==> src/rtl/countdown_display_controller.sv <==
// Irrigation timer core: BCD MM:SS countdown with a time-multiplexed 4-bit
// digit code bus that drives the 7-segment decoder, and an "Erro" fault display.
module countdown_display_controller #(
    parameter int TICKS_PER_SECOND = 50_000_000,
    parameter int SCAN_DIVIDER     = 50_000
) (
    input  logic        i_clock,
    input  logic        i_reset,
    input  logic [15:0] i_preset,
    input  logic        i_load,
    input  logic        i_start,
    input  logic        i_pause,
    input  logic        i_clear,
    input  logic        i_error_in,
    output logic [3:0]  o_data,
    output logic [3:0]  o_digit_select,
    output logic        o_running,
    output logic        o_done
);

    localparam int TICK_W = (TICKS_PER_SECOND > 2) ? $clog2(TICKS_PER_SECOND) : 1;
    localparam int SCAN_W = (SCAN_DIVIDER > 1) ? $clog2(SCAN_DIVIDER) : 1;
    localparam logic [TICK_W-1:0] TICK_LAST = TICK_W'(TICKS_PER_SECOND - 1);
    localparam logic [SCAN_W-1:0] SCAN_LAST = SCAN_W'(SCAN_DIVIDER - 1);

    localparam logic [3:0] CODE_E = 4'b1100;
    localparam logic [3:0] CODE_R = 4'b1110;
    localparam logic [3:0] CODE_O = 4'b1111;

    typedef enum logic [2:0] {
        S_IDLE,
        S_RUNNING,
        S_PAUSED,
        S_DONE,
        S_ERROR
    } state_t;

    state_t              r_state;
    state_t              w_next_state;
    logic [15:0]         r_count;
    logic [15:0]         w_next_count;
    logic [15:0]         w_dec_count;
    logic [TICK_W-1:0]   r_tick;
    logic [TICK_W-1:0]   w_next_tick;
    logic                w_tick_wrap;
    logic                w_preset_ok;
    logic                w_pause_only;
    logic [SCAN_W-1:0]   r_scan_div;
    logic [SCAN_W-1:0]   w_next_scan_div;
    logic [1:0]          r_scan_idx;
    logic [1:0]          w_next_scan_idx;
    logic [3:0]          r_data;
    logic [3:0]          r_digit_sel;
    logic                r_running;
    logic                r_done;

    // A preset is a legal time only if every nibble is a decimal digit and
    // the tens-of-seconds digit is at most 5.
    function automatic logic preset_valid(input logic [15:0] p);
        logic ok;
        ok = 1'b1;
        for (int k = 0; k < 4; k++) begin
            if (p[k*4 +: 4] > 4'd9) begin
                ok = 1'b0;
            end
        end
        if (p[7:4] > 4'd5) begin
            ok = 1'b0;
        end
        return ok;
    endfunction

    function automatic logic [15:0] bcd_decrement(input logic [15:0] v);
        logic [3:0] m1;
        logic [3:0] m0;
        logic [3:0] s1;
        logic [3:0] s0;
        {m1, m0, s1, s0} = v;
        if (s0 != 4'd0) begin
            s0 = s0 - 4'd1;
        end else begin
            s0 = 4'd9;
            if (s1 != 4'd0) begin
                s1 = s1 - 4'd1;
            end else begin
                s1 = 4'd5;
                if (m0 != 4'd0) begin
                    m0 = m0 - 4'd1;
                end else begin
                    m0 = 4'd9;
                    m1 = m1 - 4'd1;
                end
            end
        end
        return {m1, m0, s1, s0};
    endfunction

    function automatic logic [3:0] digit_code(input logic is_err,
                                              input logic [15:0] cnt,
                                              input logic [1:0] idx);
        logic [3:0] code;
        if (is_err) begin
            case (idx)
                2'd3:    code = CODE_E;
                2'd2:    code = CODE_R;
                2'd1:    code = CODE_R;
                default: code = CODE_O;
            endcase
        end else begin
            code = cnt[{idx, 2'b00} +: 4];
        end
        return code;
    endfunction

    assign w_dec_count  = bcd_decrement(r_count);
    assign w_tick_wrap  = (r_tick == TICK_LAST);
    assign w_preset_ok  = preset_valid(i_preset);
    assign w_pause_only = i_pause && !i_start;

    always_comb begin
        w_next_state = r_state;
        w_next_count = r_count;
        w_next_tick  = r_tick;
        if (i_error_in) begin
            w_next_state = S_ERROR;
        end else begin
            case (r_state)
                S_ERROR: begin
                    if (i_clear) begin
                        w_next_state = S_IDLE;
                        w_next_count = 16'h0000;
                        w_next_tick  = '0;
                    end
                end
                S_IDLE: begin
                    if (i_clear) begin
                        w_next_count = 16'h0000;
                        w_next_tick  = '0;
                    end else if (i_load) begin
                        if (w_preset_ok) begin
                            w_next_count = i_preset;
                            w_next_tick  = '0;
                        end else begin
                            w_next_state = S_ERROR;
                        end
                    end else if (i_start && (r_count != 16'h0000)) begin
                        w_next_state = S_RUNNING;
                    end
                end
                S_RUNNING: begin
                    // A second boundary is honoured even on a pause edge; done wins over pause.
                    if (i_clear) begin
                        w_next_state = S_IDLE;
                        w_next_count = 16'h0000;
                        w_next_tick  = '0;
                    end else if (w_tick_wrap) begin
                        w_next_tick  = '0;
                        w_next_count = w_dec_count;
                        if (w_dec_count == 16'h0000) begin
                            w_next_state = S_DONE;
                        end else if (w_pause_only) begin
                            w_next_state = S_PAUSED;
                        end
                    end else if (w_pause_only) begin
                        w_next_state = S_PAUSED;
                    end else begin
                        w_next_tick = r_tick + 1'b1;
                    end
                end
                S_PAUSED: begin
                    if (i_clear) begin
                        w_next_state = S_IDLE;
                        w_next_count = 16'h0000;
                        w_next_tick  = '0;
                    end else if (i_load) begin
                        if (w_preset_ok) begin
                            w_next_state = S_IDLE;
                            w_next_count = i_preset;
                            w_next_tick  = '0;
                        end else begin
                            w_next_state = S_ERROR;
                        end
                    end else if (i_start) begin
                        w_next_state = S_RUNNING;
                    end
                end
                S_DONE: begin
                    if (i_clear) begin
                        w_next_state = S_IDLE;
                        w_next_count = 16'h0000;
                        w_next_tick  = '0;
                    end else if (i_load) begin
                        if (w_preset_ok) begin
                            w_next_state = S_IDLE;
                            w_next_count = i_preset;
                            w_next_tick  = '0;
                        end else begin
                            w_next_state = S_ERROR;
                        end
                    end
                end
                default: begin
                    w_next_state = S_IDLE;
                    w_next_count = 16'h0000;
                    w_next_tick  = '0;
                end
            endcase
        end
    end

    always_comb begin
        w_next_scan_div = r_scan_div + 1'b1;
        w_next_scan_idx = r_scan_idx;
        if (r_scan_div == SCAN_LAST) begin
            w_next_scan_div = '0;
            w_next_scan_idx = r_scan_idx + 2'd1;
        end
    end

    // Display outputs are built from next-cycle values so data and digit
    // select land on the same edge as the state, count and scan index.
    always_ff @(posedge i_clock or posedge i_reset) begin
        if (i_reset) begin
            r_state     <= S_IDLE;
            r_count     <= 16'h0000;
            r_tick      <= '0;
            r_scan_div  <= '0;
            r_scan_idx  <= 2'd0;
            r_data      <= 4'b0000;
            r_digit_sel <= 4'b1110;
            r_running   <= 1'b0;
            r_done      <= 1'b0;
        end else begin
            r_state     <= w_next_state;
            r_count     <= w_next_count;
            r_tick      <= w_next_tick;
            r_scan_div  <= w_next_scan_div;
            r_scan_idx  <= w_next_scan_idx;
            r_data      <= digit_code(w_next_state == S_ERROR, w_next_count, w_next_scan_idx);
            r_digit_sel <= ~(4'b0001 << w_next_scan_idx);
            r_running   <= (w_next_state == S_RUNNING);
            r_done      <= (w_next_state == S_DONE);
        end
    end

    assign o_data         = r_data;
    assign o_digit_select = r_digit_sel;
    assign o_running      = r_running;
    assign o_done         = r_done;

endmodule
==> config.mk <==
export PLATFORM = ihp-sg13g2
export DESIGN_NAME = countdown_display_controller
export DESIGN_NICKNAME = d
export VERILOG_FILES = /design/src/rtl/countdown_display_controller.sv
export SDC_FILE = /design/constraint.sdc
export NUM_CORES = 1
export LEC_CHECK = 0
export BUFFER_PORTS_ARGS = -buffer_cell sg13g2_buf_2
export CAP_MARGIN = 30
export CORE_ASPECT_RATIO = 1.2
export CORE_MARGIN = 18
export CORE_UTILIZATION = 26
export CTS_CLUSTER_SIZE = 8
export DETAILED_ROUTE_END_ITERATION = 7
export GPL_ROUTABILITY_DRIVEN = 0
export PLACE_DENSITY = 0.43
export SLEW_MARGIN = 5
export SYNTH_ARGS = -nofsm -noshare
export SYNTH_HDL_FRONTEND = slang
export SYNTH_SLANG_ARGS = --single-unit
==> constraint.sdc <==
create_clock -name i_clock -period 4.2 [get_ports i_clock]
set_input_delay 0.84 -clock i_clock [delete_from_list [all_inputs] [get_ports i_clock]]
set_output_delay 0.84 -clock i_clock [all_outputs]
set_load 0.05 [all_outputs]
* Word level (Yosys, flattened, before mapping) *
Index checks and enable logic that the tools add are counted.

storage, ports and cells
  register bits = 73
  bits of input ports = 23
  logic and storage cells = 104

operators by class
  $add $sub $neg = 7
  $lt $le $gt $ge = 5
  equal/unequal tests = 16
  shift-type cells = 2
  multiplexer cells = 51
  bitwise logic cells = 2
  reduce and logical (&&, ||, !) cells = 12

operators with widths
  cell                                                                   count
  26-bit two-way mux                                                     7
  16-bit two-way mux                                                     8
  26-bit case mux with 3 select lines                                    1
  3-bit two-way mux                                                      16
  16-bit case mux with 3 select lines                                    1
  4-bit two-way mux                                                      10
  26-bit by 1-bit adder with 26-bit output, second input constant        1
  26-bit equality test, second input constant                            1
  16-bit by 1-bit adder with 16-bit output, second input constant        1
  16-bit equality test, second input constant                            1
  4-bit greater-than comparator, second input constant                   4
  16-bit logical NOT                                                     1
  16-bit nonzero test                                                    1
  16-bit by 5-bit variable part select with 4-bit output                 1
  4-bit by 1-bit subtractor with 4-bit output, second input constant     4
  3-bit case mux with 5 select lines                                     1
  4-bit nonzero test                                                     3
  3-bit by 2-bit equality test with 1-bit output, second input constant  3
  3-bit by 1-bit equality test with 1-bit output, second input constant  2
  3-bit equality test, second input constant                             2
  3-bit by 1-bit != test with 1-bit output, second input constant        2
  1-bit two-way mux                                                      5
  5-bit AND reduction                                                    1
  2-bit equality test, second input constant                             2
  other kinds (15)                                                       16

* Longest topological paths before layout *
Gate-level depths: netlist of run 1.

  depth in word-level cells = 13
  mapped depth = 13
  depth with buffers taken out = 9

* Least setup slack after synthesis of run 1 *
Ideal clock, no wire load.

  kind = input to register
  start point = input port i_preset[1]
  end point = register r_tick[14]
  library setup time = 0.118 ns
  data arrival time = 1.937 ns
  data required time = 4.082 ns
  setup slack = 2.145 ns
  stages on the path = 10
  path buffers = 1
  cell sequence = o21ai_1 > and4_1 > a21oi_1 > nor2_2 > nand2b_2 > buf_8 > nor3_2 > nor2b_2 > xnor2_1 > nor2_1

on the way
  longest elaborated chain between the ends = 8

ends and longest elaborated chain
  what                                                       RTL line  text
  from (decl)                                                9         input logic [15:0] i_preset,
  4-bit greater-than comparator                              63        if (p[k*4 +: 4] > 4'd9) begin
  1-bit two-way mux (4 in series)                            63
  1-bit two-way mux                                          67        if (p[7:4] > 4'd5) begin
  3-bit by 1-bit != test with 1-bit output (no source line)  -
  5-bit AND reduction (no source line)                       -
  to (signal assigned)                                       236       r_tick <= w_next_tick;
  to (decl)                                                  43        logic [TICK_W-1:0] r_tick;

No other way between the ends.
A chain may end at the register's enable or synchronous reset.

* Final worst setup path of run 1 *
  start point = input port i_preset[10]
  end point = register r_tick[2]

on the way
  longest elaborated chain between the ends = 6

ends and longest elaborated chain
  what                                                       RTL line
  4-bit greater-than comparator                              63
  1-bit two-way mux (2 in series)                            63
  1-bit two-way mux                                          67
  3-bit by 1-bit != test with 1-bit output (no source line)  -
  5-bit AND reduction (no source line)                       -

No other way between the ends.

==> metrics.txt, run 1 <==
run status finished with violations; failing checks max-fanout violations; max-fanout violation count 1; type of the tightest min-delay check reg -> reg; syn nets 519; post-synthesis mux area share 1.41%; Fmax achieved approximately 420 MHz; Initial Util 26.5%; Core ar. around 0.029 sq mm; die area roughly 0.043 sq mm; Tapcells 0; Fin. Hold Viols 0; Yosys top cell area share 46.4%; DR iter-0 viols about 120; initial antenna violation count 0; switching share of total power 16.0%; sequential share of the synthesized area roughly 46%; Worst Skew about 0.0074 ns; largest buffer count on any clock path 2; RSZ-0062 raised after global routing false; clock root cell buf_8; Slew @ Worst Pin 0.518 ns; Setup-failing EPs final 0; P&R area growth vs syn 11.2%; Avg WL per Cell 29.8 microns; DR vias/cell ~6.7; slowest cell on the critical path and4_1; post-DP HPWL between 10000 and 15000 microns; post-synthesis xor/xnor area fraction 4.89%; number of global-route vias before repair ~3800; CTS sink cnt 73; hold_sp r_scan_div[3]; R2R Path Start r_tick[0]; Synth cell types 38; most used flip-flop cell after synthesis dfrbpq_1; max-cap viol count 0; Max-slew headroom 79.3%; Syn Inst Count 496; number of post-CTS setup repair buffers 0; Clock power frac between 40% and 50%; # resized after CTS 0; crit path cell chain buf_2 > o21ai_1 > and4_1 > a21oi_1 > nor2_2 > nand2b_2 > buf_1 > nor2_1 > buf_1 > nand3_1 > o21ai_1; proportion of layout cells with a drive suffix above 1 12.1%; CTS clk-pin slew, worst paths 0.03 ns; Num CTS Buffers 17; Synth area leaders dfrbpq_1 (46%), o21ai_1 (6.9%), nor2_1 (4.8%), nand2_1 (4.6%), xnor2_1 (3.0%); peak supply drop 2780 uV; net switching power 0.000292 W; FP Rows 49; count leader, synth dfrbpq_1; complex-gate fraction of the synthesized area 13.0%; Crit Path Max Fanout 8; Yosys warning count 1; Worst EP required 4.37 ns; Commonest cells post-synth dfrbpq_1 (73), o21ai_1 (59), nor2_1 (51); Int Power 0.00153 W; CP endpoint kind flip-flop; port bufs 32; share of power burned in registers 51.6%; Logic pwr share under 10%; post-synthesis cell area 0.00771 sq mm; Synth Area per Inst 15.5 sq um; Power Density 213 mW/mm^2; CP arrival 2.55 ns; Tmin final 2.38 ns; Setup crit start i_preset[10]; maximum cell stage delay along the critical path roughly 0.22 ns; Die Height 225 microns; CTS H-tree lvls 4; DRT Pass-1 Iters 4; WS Path Type in -> reg; LEAKAGE 1310 nW; total gr overflow 0; GRT Resource Usage Total 5.20%; antenna fix cells 0; Fin Setup TNS 0 ns; Crit path buffers/inverters 3; Final Slew Violations 0; largest net degree at the start of global routing 17; CP top delay family simple AND/OR/NAND/NOR gates; final wirelength 16300 microns; worst skew pair latency 0.30 ns; DRT antenna net count 0; Simple-Gate Fraction of Synth Area 27.1%; Post-route DRC 0; io pins 33; Fin Hold WS 0.279 ns; period utilization 56.6%; register bit total from synthesis 73; CTS tree done; first-pass GRT wire length around 25000 microns; Final #Nets ~560; Hold-fix buffers, CTS 0; post-synth top area cell dfrbpq_1; CP startpoint kind primary input; Die Width 193 microns; via count around 3700; main combinational cell family by area after synthesis simple AND/OR/NAND/NOR gates
==> routing by layer <==
metal | routed length (microns) | up-vias | global-route usage, % | part of all wire [%]
Metal5 | 19 | - | 0 | 0.12
Metal4 | 397 | 2 | 0 | 2.4
Metal3 | 7260 | 76 | 8.44 | 45
Metal2 | 8610 | 1730 | 12.7 | 53
Metal1 | - | 1856 | - | -
==> registers in the layout (all words and copies together), names as in the netlist <==
register and count:
o_data 4, o_digit_select 4, o_done 1, o_running 1, r_count 16, r_scan_div 16, r_scan_idx 2, r_state 3
r_tick 26
==> final cells by class <==
| cell class | instances | area [sq um] |
|---|---|---|
| fillers | 1982 | 20500 |
| flip-flops and latches | 73 | 3580 |
| multi-input cells | 362 | 3580 |
| clock buffers | 17 | 749 |
| repair buffers | 54 | 450 |
| inverters | 33 | 181 |
| clock inverters | 7 | 38.1 |
==> power by group through the flow <==
stage                     clock network, W  registers, W  logic [W]
after floorplan                          0      0.000957  0.0000369
after global placement                   0      0.000950  0.0000649
after detailed placement                 0      0.000950  0.0000647
after CTS                         0.000839      0.000942  0.0000648
after global routing              0.000870      0.000942  0.0000710
final                             0.000821      0.000942  0.0000637
==> cells by family after synthesis <==
logic type	after synthesis
xor gates and xnor gates	26
buffers and inverters	61
DFF	73
muxes	6
AOI/OAI and AO/OA	102
and+or+nand+nor	228
==> cells in the final DEF, fill, tap and decap left out, types with 11 or more instances in the layout <==
master,count
dfrbpq_1,73
o21ai_1,59
nor2_1,51
nand2_1,49
inv_1,39
buf_2,32
buf_1,22
nand3_1,21
a21oi_1,20
xnor2_1,16
buf_16,16
nand4_1,15
nor3_1,13
nor4_1,12
or2_1,11
==> per-stage QoR <==
| step | instances | cell area (sq um) | total power [W] | setup slack, ns | utilization [%] |
|---|---|---|---|---|---|
| global placement | 522 | 7780 | 0.00102 | 1.48 | 26.8 |
| floorplan | 496 | 7710 | 0.000994 | 1.88 | - |
| global route | 546 | 8570 | 0.00188 | 1.64 | 29.5 |
| CTS | 546 | 8570 | 0.00185 | 1.85 | 29.5 |
| detailed placement | 522 | 7780 | 0.00101 | 1.53 | 26.8 |
| finish | 546 | 8570 | 0.00183 | 1.82 | 29.5 |
==> path summary, 6_finish.rpt <==
| check | endpoint | slack (ns) | cells past startpoint |
|---|---|---|---|
| setup / recovery | r_tick[2] | 1.82 | 11 |
| hold / removal | r_scan_div[3] | 0.28 | 1 |
| setup reg to reg | o_data[1] | 1.89 | 9 |
| hold reg to reg | r_scan_div[3] | 0.28 | 1 |
| max in group asynchronous | r_tick[13] | 2.52 | 5 |
| min in group asynchronous | r_scan_div[3] | 0.87 | 2 |
(Power assumes the default switching activity.)
==> run 2: changes to the inputs <==
--- a/config.mk
+++ b/config.mk
@@ -13,7 +13,7 @@
 export CTS_CLUSTER_SIZE = 8
 export DETAILED_ROUTE_END_ITERATION = 7
 export GPL_ROUTABILITY_DRIVEN = 0
-export PLACE_DENSITY = 0.43
+export PLACE_DENSITY = 0.45
 export SLEW_MARGIN = 5
 export SYNTH_ARGS = -nofsm -noshare
 export SYNTH_HDL_FRONTEND = slang
==> constraint.sdc (replaced) <==
create_clock -name i_clock -period 2.1 [get_ports i_clock]
set_input_delay 0.42 -clock i_clock [delete_from_list [all_inputs] [get_ports i_clock]]
set_output_delay 0.42 -clock i_clock [all_outputs]
set_load 0.05 [all_outputs]
==> run 2 against run 1 <==
The run still ends with max-fanout violations unresolved. Setup slack worse by 1.6 ns. Sequential cell count stayed put. Design area is 1.4% higher. Combinational power is 100% higher. Core utilization is 0.41 points higher. Worst hold slack better by 0.0046 ns. Clock power is 99% higher. Critical path depth is 2 lower. Critical path type is now reg -> reg. Highest routed layer is now Metal4.
==> metrics.txt, run 2 (synthesis gave the netlist of run 1 again) <==
run status finished with violations (unchanged); failing checks max-fanout violations (unchanged); Metal3 WL 7000 microns (was 7260 microns); CP endpoint kind flip-flop (unchanged); Post-Place Cells 536 (was 522); Slew @ Worst Pin 0.395 ns (was 0.518 ns); Die Width 193 microns (unchanged); Max-slew headroom 84.2% (was 79.3%); DR iter-0 viols 121 (was 115); type of the tightest min-delay check reg -> reg (unchanged); RR Endpoint o_data[2] (was o_data[1]); Tmin final 1.93 ns; reg2reg path depth 9 (unchanged); GRT Resource Usage Total 5.17% (was 5.20%); Fmax achieved 519 MHz; number of post-CTS setup repair buffers 0 (unchanged); CP Capture Point o_data[2] (was r_tick[2]); io pins 33 (unchanged); CTS H-tree lvls 4 (unchanged); final cell count without fillers 560 (was 546); RSZ-0062 raised after global routing false (unchanged); grt Metal2 use 12.6% (was 12.7%); Fin Hold WS 0.283 ns (was 0.279 ns); GR Layer Usage Metal3 8.29% (was 8.44%); max reg flops 26 (unchanged); Worst EP required 2.26 ns (was 4.37 ns); Crit Path Max Fanout 6 (was 8); post-DP HPWL 12700 microns (was 12600 microns); Hold-fix buffers, CTS 0 (unchanged); Post-DP Area 0.00789 sq mm (was 0.00778 sq mm); Setup-failing EPs final 0 (unchanged); via count 3646 (was 3664); global routing's busiest layer Metal2 (unchanged); DRT Pass-1 Iters 4 (unchanged); worst skew pair latency 0.29 ns (was 0.30 ns); fillers 1988 (was 1982); FP Rows 49 (unchanged); Fin. Hold Viols 0 (unchanged); initial antenna violation count 0 (unchanged); total gr overflow 0 (unchanged); commonest non-fill, non-tap cell in the layout dfrbpq_1 (unchanged); Num CTS Buffers 17 (unchanged); final instance area 0.00869 sq mm (was 0.00857 sq mm); Die Height 225 microns (unchanged); Fin Setup TNS 0 ns (unchanged); biggest regs r_tick (26), r_count (16), r_scan_div (16) (unchanged); Post-route DRC 0 (unchanged); routing usage on Metal4 0.149% (was 0%); CP startpoint kind flip-flop (was primary input); CTS tree done (unchanged); Core ar. 0.0291 sq mm (unchanged); max-cap viol count 0 (unchanged); Worst Skew 0.00391 ns (was 0.00736 ns); die area 0.0434 sq mm (unchanged); clock root cell buf_8 (unchanged); DR vias/cell 6.51 (was 6.71); LEAKAGE 1310 nW (about the same); Avg WL per Cell 29.1 microns (was 29.8 microns); Metal4 WL 710 microns (was 397 microns); Setup crit start r_tick[12] (was i_preset[10]); peak supply drop 3590 uV (was 2780 uV); largest buffer count on any clock path 2 (unchanged); max-fanout violation count 1 (unchanged); largest register by flop count r_tick (unchanged); wire length on Metal2 8600 microns (was 8610 microns); first-pass GRT wire length 25300 microns (about the same); CTS sink cnt 73 (unchanged); CTS clk-pin slew, worst paths 0.03 ns (about the same); Final #Nets 578 (was 564); number of global-route vias before repair 3792 (was 3771); flop-to-flop setup slack 0.17 ns (was 1.89 ns); Final Slew Violations 0 (unchanged); Initial Util 26.5% (unchanged); WS Path Type reg -> reg (was in -> reg); P&R area growth vs syn 12.7% (was 11.2%); antenna fix cells 0 (unchanged); most frequent cells in the layout dfrbpq_1 (73), o21ai_1 (59), nor2_1 (51) (unchanged); # resized after CTS 0 (unchanged); R2R Path Start r_tick[12] (was r_tick[0]); largest net degree at the start of global routing 17 (unchanged); CP arrival 2.09 ns (was 2.55 ns); proportion of layout cells with a drive suffix above 1 12.5% (was 12.1%); final wirelength 16300 microns (about the same); DRT antenna net count 0 (unchanged); period utilization between 90% and 100%; Power Density 419 mW/mm^2 (was 213 mW/mm^2); Tapcells 0 (unchanged); port bufs 32 (unchanged)
[run 2: changes by cell type in the layout (fill, tap and decap cells not counted), sizes merged]
cell / change
buf: +14
[run 2: how the worst min path moves through the flow]
stage	start	end	slack (ns)	cells after the start
after CTS	r_scan_div[3]	r_scan_div[3]	0.29	1
after global placement	r_scan_div[3]	r_scan_div[3]	0.27	1
after floorplan	r_scan_div[3]	r_scan_div[3]	0.26	1
after global routing	r_scan_div[3]	r_scan_div[3]	0.30	1
final	r_scan_div[3]	r_scan_div[3]	0.28	1
after detailed placement	r_scan_div[3]	r_scan_div[3]	0.29	1
[run 2: metrics by stage]
| step | power (W) | util, % | setup WS, ns |
|---|---|---|---|
| floorplan | 0.00199 | - | 0.201 |
| global placement | 0.00203 | 27.1 | 0.00569 |
| detailed placement | 0.00203 | 27.1 | 0.0667 |
| CTS | 0.00367 | 29.9 | 0.155 |
| global route | 0.00375 | 29.9 | 0.0489 |
| finish | 0.00364 | 29.9 | 0.172 |
[run 2: cell type report]
type | count | area [sq um] | area share (%)
Inverter | 33 | 181 | 2.09
Multi-Input combinational cell | 362 | 3590 | 41.3
Sequential cell | 73 | 3580 | 41.2
Timing Repair Buffer | 68 | 557 | 6.41
Clock buffer | 17 | 749 | 8.62
Clock inverter | 7 | 38.1 | 0.439
[run 2: worst max-delay path: stages (launching register included)]
cell and delay [ns]:
dfrbpq_1 0.24, nand2b_1 0.10, nor4_2 0.21, and4_1 0.30
nand3_1 0.16, mux2_1 0.15, a221oi_1 0.34, a21oi_1 0.14
o21ai_1 0.06, nand3_1 0.09
[run 2: per-layer routing]
layer | part of all wire (%) | vias to the layer above
Metal5 | 0 | -
Metal4 | 4.4 | 0
Metal3 | 43 | 80
Metal2 | 53 | 1678
Metal1 | - | 1888
[run 2: where the power goes]
| part | switching, W | internal, W |
|---|---|---|
| sequential | 0.00000363 | 0.00188 |
| clock | 0.000478 | 0.00115 |
| combinational | 0.0000896 | 0.0000398 |
==> run 3: changes to the inputs <==
--- a/config.mk
+++ b/config.mk
@@ -13,7 +13,7 @@
 export CTS_CLUSTER_SIZE = 8
 export DETAILED_ROUTE_END_ITERATION = 7
 export GPL_ROUTABILITY_DRIVEN = 0
-export PLACE_DENSITY = 0.45
+export PLACE_DENSITY = 0.49
 export SLEW_MARGIN = 5
 export SYNTH_ARGS = -nofsm -noshare
 export SYNTH_HDL_FRONTEND = slang
==> run 3 against run 2 <==
Design area decreased by 0.21%. Cell count is 0.18% lower. Count of clock-buffer cells in the layout unchanged. Critical path type unchanged. Fmax up 6.9%. Register-to-register slack gained 0.12 ns. Largest cell class is now sequential cells. Routed wire length down 0.70%. Largest power group unchanged. Non-clock buffer count is 1 lower. The run still ends with max-fanout violations unresolved. Global-route usage barely moved.
==> metrics.txt, run 3 (synthesis gave the netlist of run 1 again) <==
via count 3654 (was 3646); type of the tightest min-delay check reg -> reg (unchanged); Final Slew Violations 0 (unchanged); Tapcells 0 (unchanged); R2R Path Start r_tick[10] (was r_tick[12]); CTS tree done (unchanged); Avg WL per Cell 29.0 microns (was 29.1 microns); RSZ-0062 raised after global routing false (unchanged); DR iter-0 viols 175 (was 121); # resized after CTS 0 (unchanged); DR vias/cell 6.54 (was 6.51); Sequential Area 0.00358 sq mm (unchanged); CTS clk-pin slew, worst paths 0.03 ns (about the same); CTS sink cnt 73 (unchanged); max reg flops 26 (unchanged); most frequent cells in the layout dfrbpq_1 (73), o21ai_1 (59), nor2_1 (51) (unchanged); total gr overflow 0 (unchanged); final instance area 0.00867 sq mm (was 0.00869 sq mm); run status finished with violations (unchanged); Die Height 225 microns (unchanged); first-pass GRT wire length 25400 microns (was 25300 microns); die area 0.0434 sq mm (unchanged); biggest regs r_tick (26), r_count (16), r_scan_div (16) (unchanged); Initial Util 26.5% (unchanged); max-fanout violation count 1 (unchanged); DRT antenna net count 0 (unchanged); Final #Nets 577 (was 578); Power Density 420 mW/mm^2 (was 419 mW/mm^2); final cell count without fillers 559 (was 560); wire length on Metal2 9120 microns (was 8600 microns); commonest non-fill, non-tap cell in the layout dfrbpq_1 (unchanged); port bufs 32 (unchanged); GRT Resource Usage Total 5.19% (was 5.17%); Fin. Hold Viols 0 (unchanged); Num CTS Buffers 17 (unchanged); Post-route DRC 0 (unchanged); final wirelength 16200 microns (was 16300 microns); peak supply drop 9370 uV (was 3590 uV); Metal4 WL 432 microns (was 710 microns); Setup-failing EPs final 0 (unchanged); largest buffer count on any clock path 2 (unchanged); LEAKAGE 1310 nW (about the same); CP arrival 1.97 ns (was 2.09 ns); proportion of layout cells with a drive suffix above 1 12.3% (was 12.5%); number of global-route vias before repair 3718 (was 3792); antenna fix cells 0 (unchanged); worst skew pair latency 0.30 ns (was 0.29 ns); largest net degree at the start of global routing 17 (unchanged); Hold-fix buffers, CTS 0 (unchanged); max-cap viol count 0 (unchanged); CTS H-tree lvls 4 (unchanged); Post-Place Cells 535 (was 536); Core ar. 0.0291 sq mm (unchanged); CP endpoint kind flip-flop (unchanged); Setup crit start r_tick[10] (was r_tick[12]); DRT Pass-1 Iters 4 (unchanged); Post-DP Area 0.00788 sq mm (was 0.00789 sq mm); area of the multi-input gates 0.00358 sq mm (was 0.00359 sq mm); Max-slew headroom 83.7% (was 84.2%); Tmin final 1.80 ns (was 1.93 ns); FP Rows 49 (unchanged); WS Path Type reg -> reg (unchanged); Fmax achieved 555 MHz (was 519 MHz); initial antenna violation count 0 (unchanged); Worst EP required 2.27 ns (was 2.26 ns); Crit Path Max Fanout 5 (was 6); clock root cell buf_8 (unchanged); Worst Skew 0.00691 ns (was 0.00391 ns); P&R area growth vs syn 12.4% (was 12.7%); number of post-CTS setup repair buffers 0 (unchanged); Metal3 WL 6640 microns (was 7000 microns); post-DP HPWL 12800 microns (was 12700 microns); largest register by flop count r_tick (unchanged); failing checks max-fanout violations (unchanged); hold_sp r_scan_div[3] (unchanged); CP startpoint kind flip-flop (unchanged); Die Width 193 microns (unchanged); io pins 33 (unchanged); Fin Setup TNS 0 ns (unchanged); Slew @ Worst Pin 0.408 ns (was 0.395 ns); period utilization 85.9% (was 91.8%); fillers 1982 (was 1988)
## run 3: cell types whose count changed in the layout (fill, tap and decap cells not counted), sizes merged
cell,change
buf,-1
## run 3: power by group
| part | internal (W) | switching (W) | total [W] |
|---|---|---|---|
| registers | 0.00188 | 0.00000366 | 0.00188 |
| logic | 0.0000392 | 0.0000895 | 0.000129 |
| clock network | 0.00115 | 0.000478 | 0.00163 |
| total | 0.00307 | 0.000572 | 0.00364 |
## run 3: layer usage
metal / global-route usage, % / part of all wire, % / vias up
Metal1: - / - / 1881
Metal2: 13.5 / 56 / 1676
Metal3: 7.76 / 41 / 95
Metal4: 0 / 2.7 / 2
Metal5: 0 / 0.049 / -
## run 3: worst max-delay path, cell delays in order (launching register included)
cell and delay [ns]:
dfrbpq_1 0.25, nand4_1 0.23, nor4_1 0.40, and2_1 0.20, nand4_1 0.15, nor2_1 0.15, nand3_1 0.12, xor2_1 0.12
nor2_1 0.05
## run 3: path summary, 6_finish.rpt
| check | end | cells after the start | slack [ns] |
|---|---|---|---|
| worst max-delay path | r_tick[22] | 8 | 0.30 |
| worst min-delay path | r_scan_div[3] | 1 | 0.28 |
| worst max register to register | r_tick[22] | 8 | 0.30 |
| worst min register to register | r_scan_div[3] | 1 | 0.28 |
| max in group asynchronous | r_tick[10] | 4 | 1.14 |
| min in group asynchronous | r_tick[17] | 2 | 0.47 |
## run 3: cell type report
cell class | count | share of cell area, %
clock buffers | 17 | 8.64
clock inverters | 7 | 0.439
inverters | 33 | 2.09
multi-input cells | 362 | 41.2
flip-flops and latches | 73 | 41.2
repair buffers | 67 | 6.34
## run 3: per-stage QoR
| stage | hold WS, ns | total power [W] | util, % | setup WS, ns |
|---|---|---|---|---|
| global route | 0.295 | 0.00374 | 29.8 | 0.105 |
| CTS | 0.284 | 0.00368 | 29.8 | 0.278 |
| global placement | 0.272 | 0.00203 | 27.1 | 0.107 |
| detailed placement | 0.280 | 0.00203 | 27.1 | 0.105 |
| finish | 0.281 | 0.00364 | 29.8 | 0.297 |
| floorplan | 0.259 | 0.00199 | - | 0.201 |
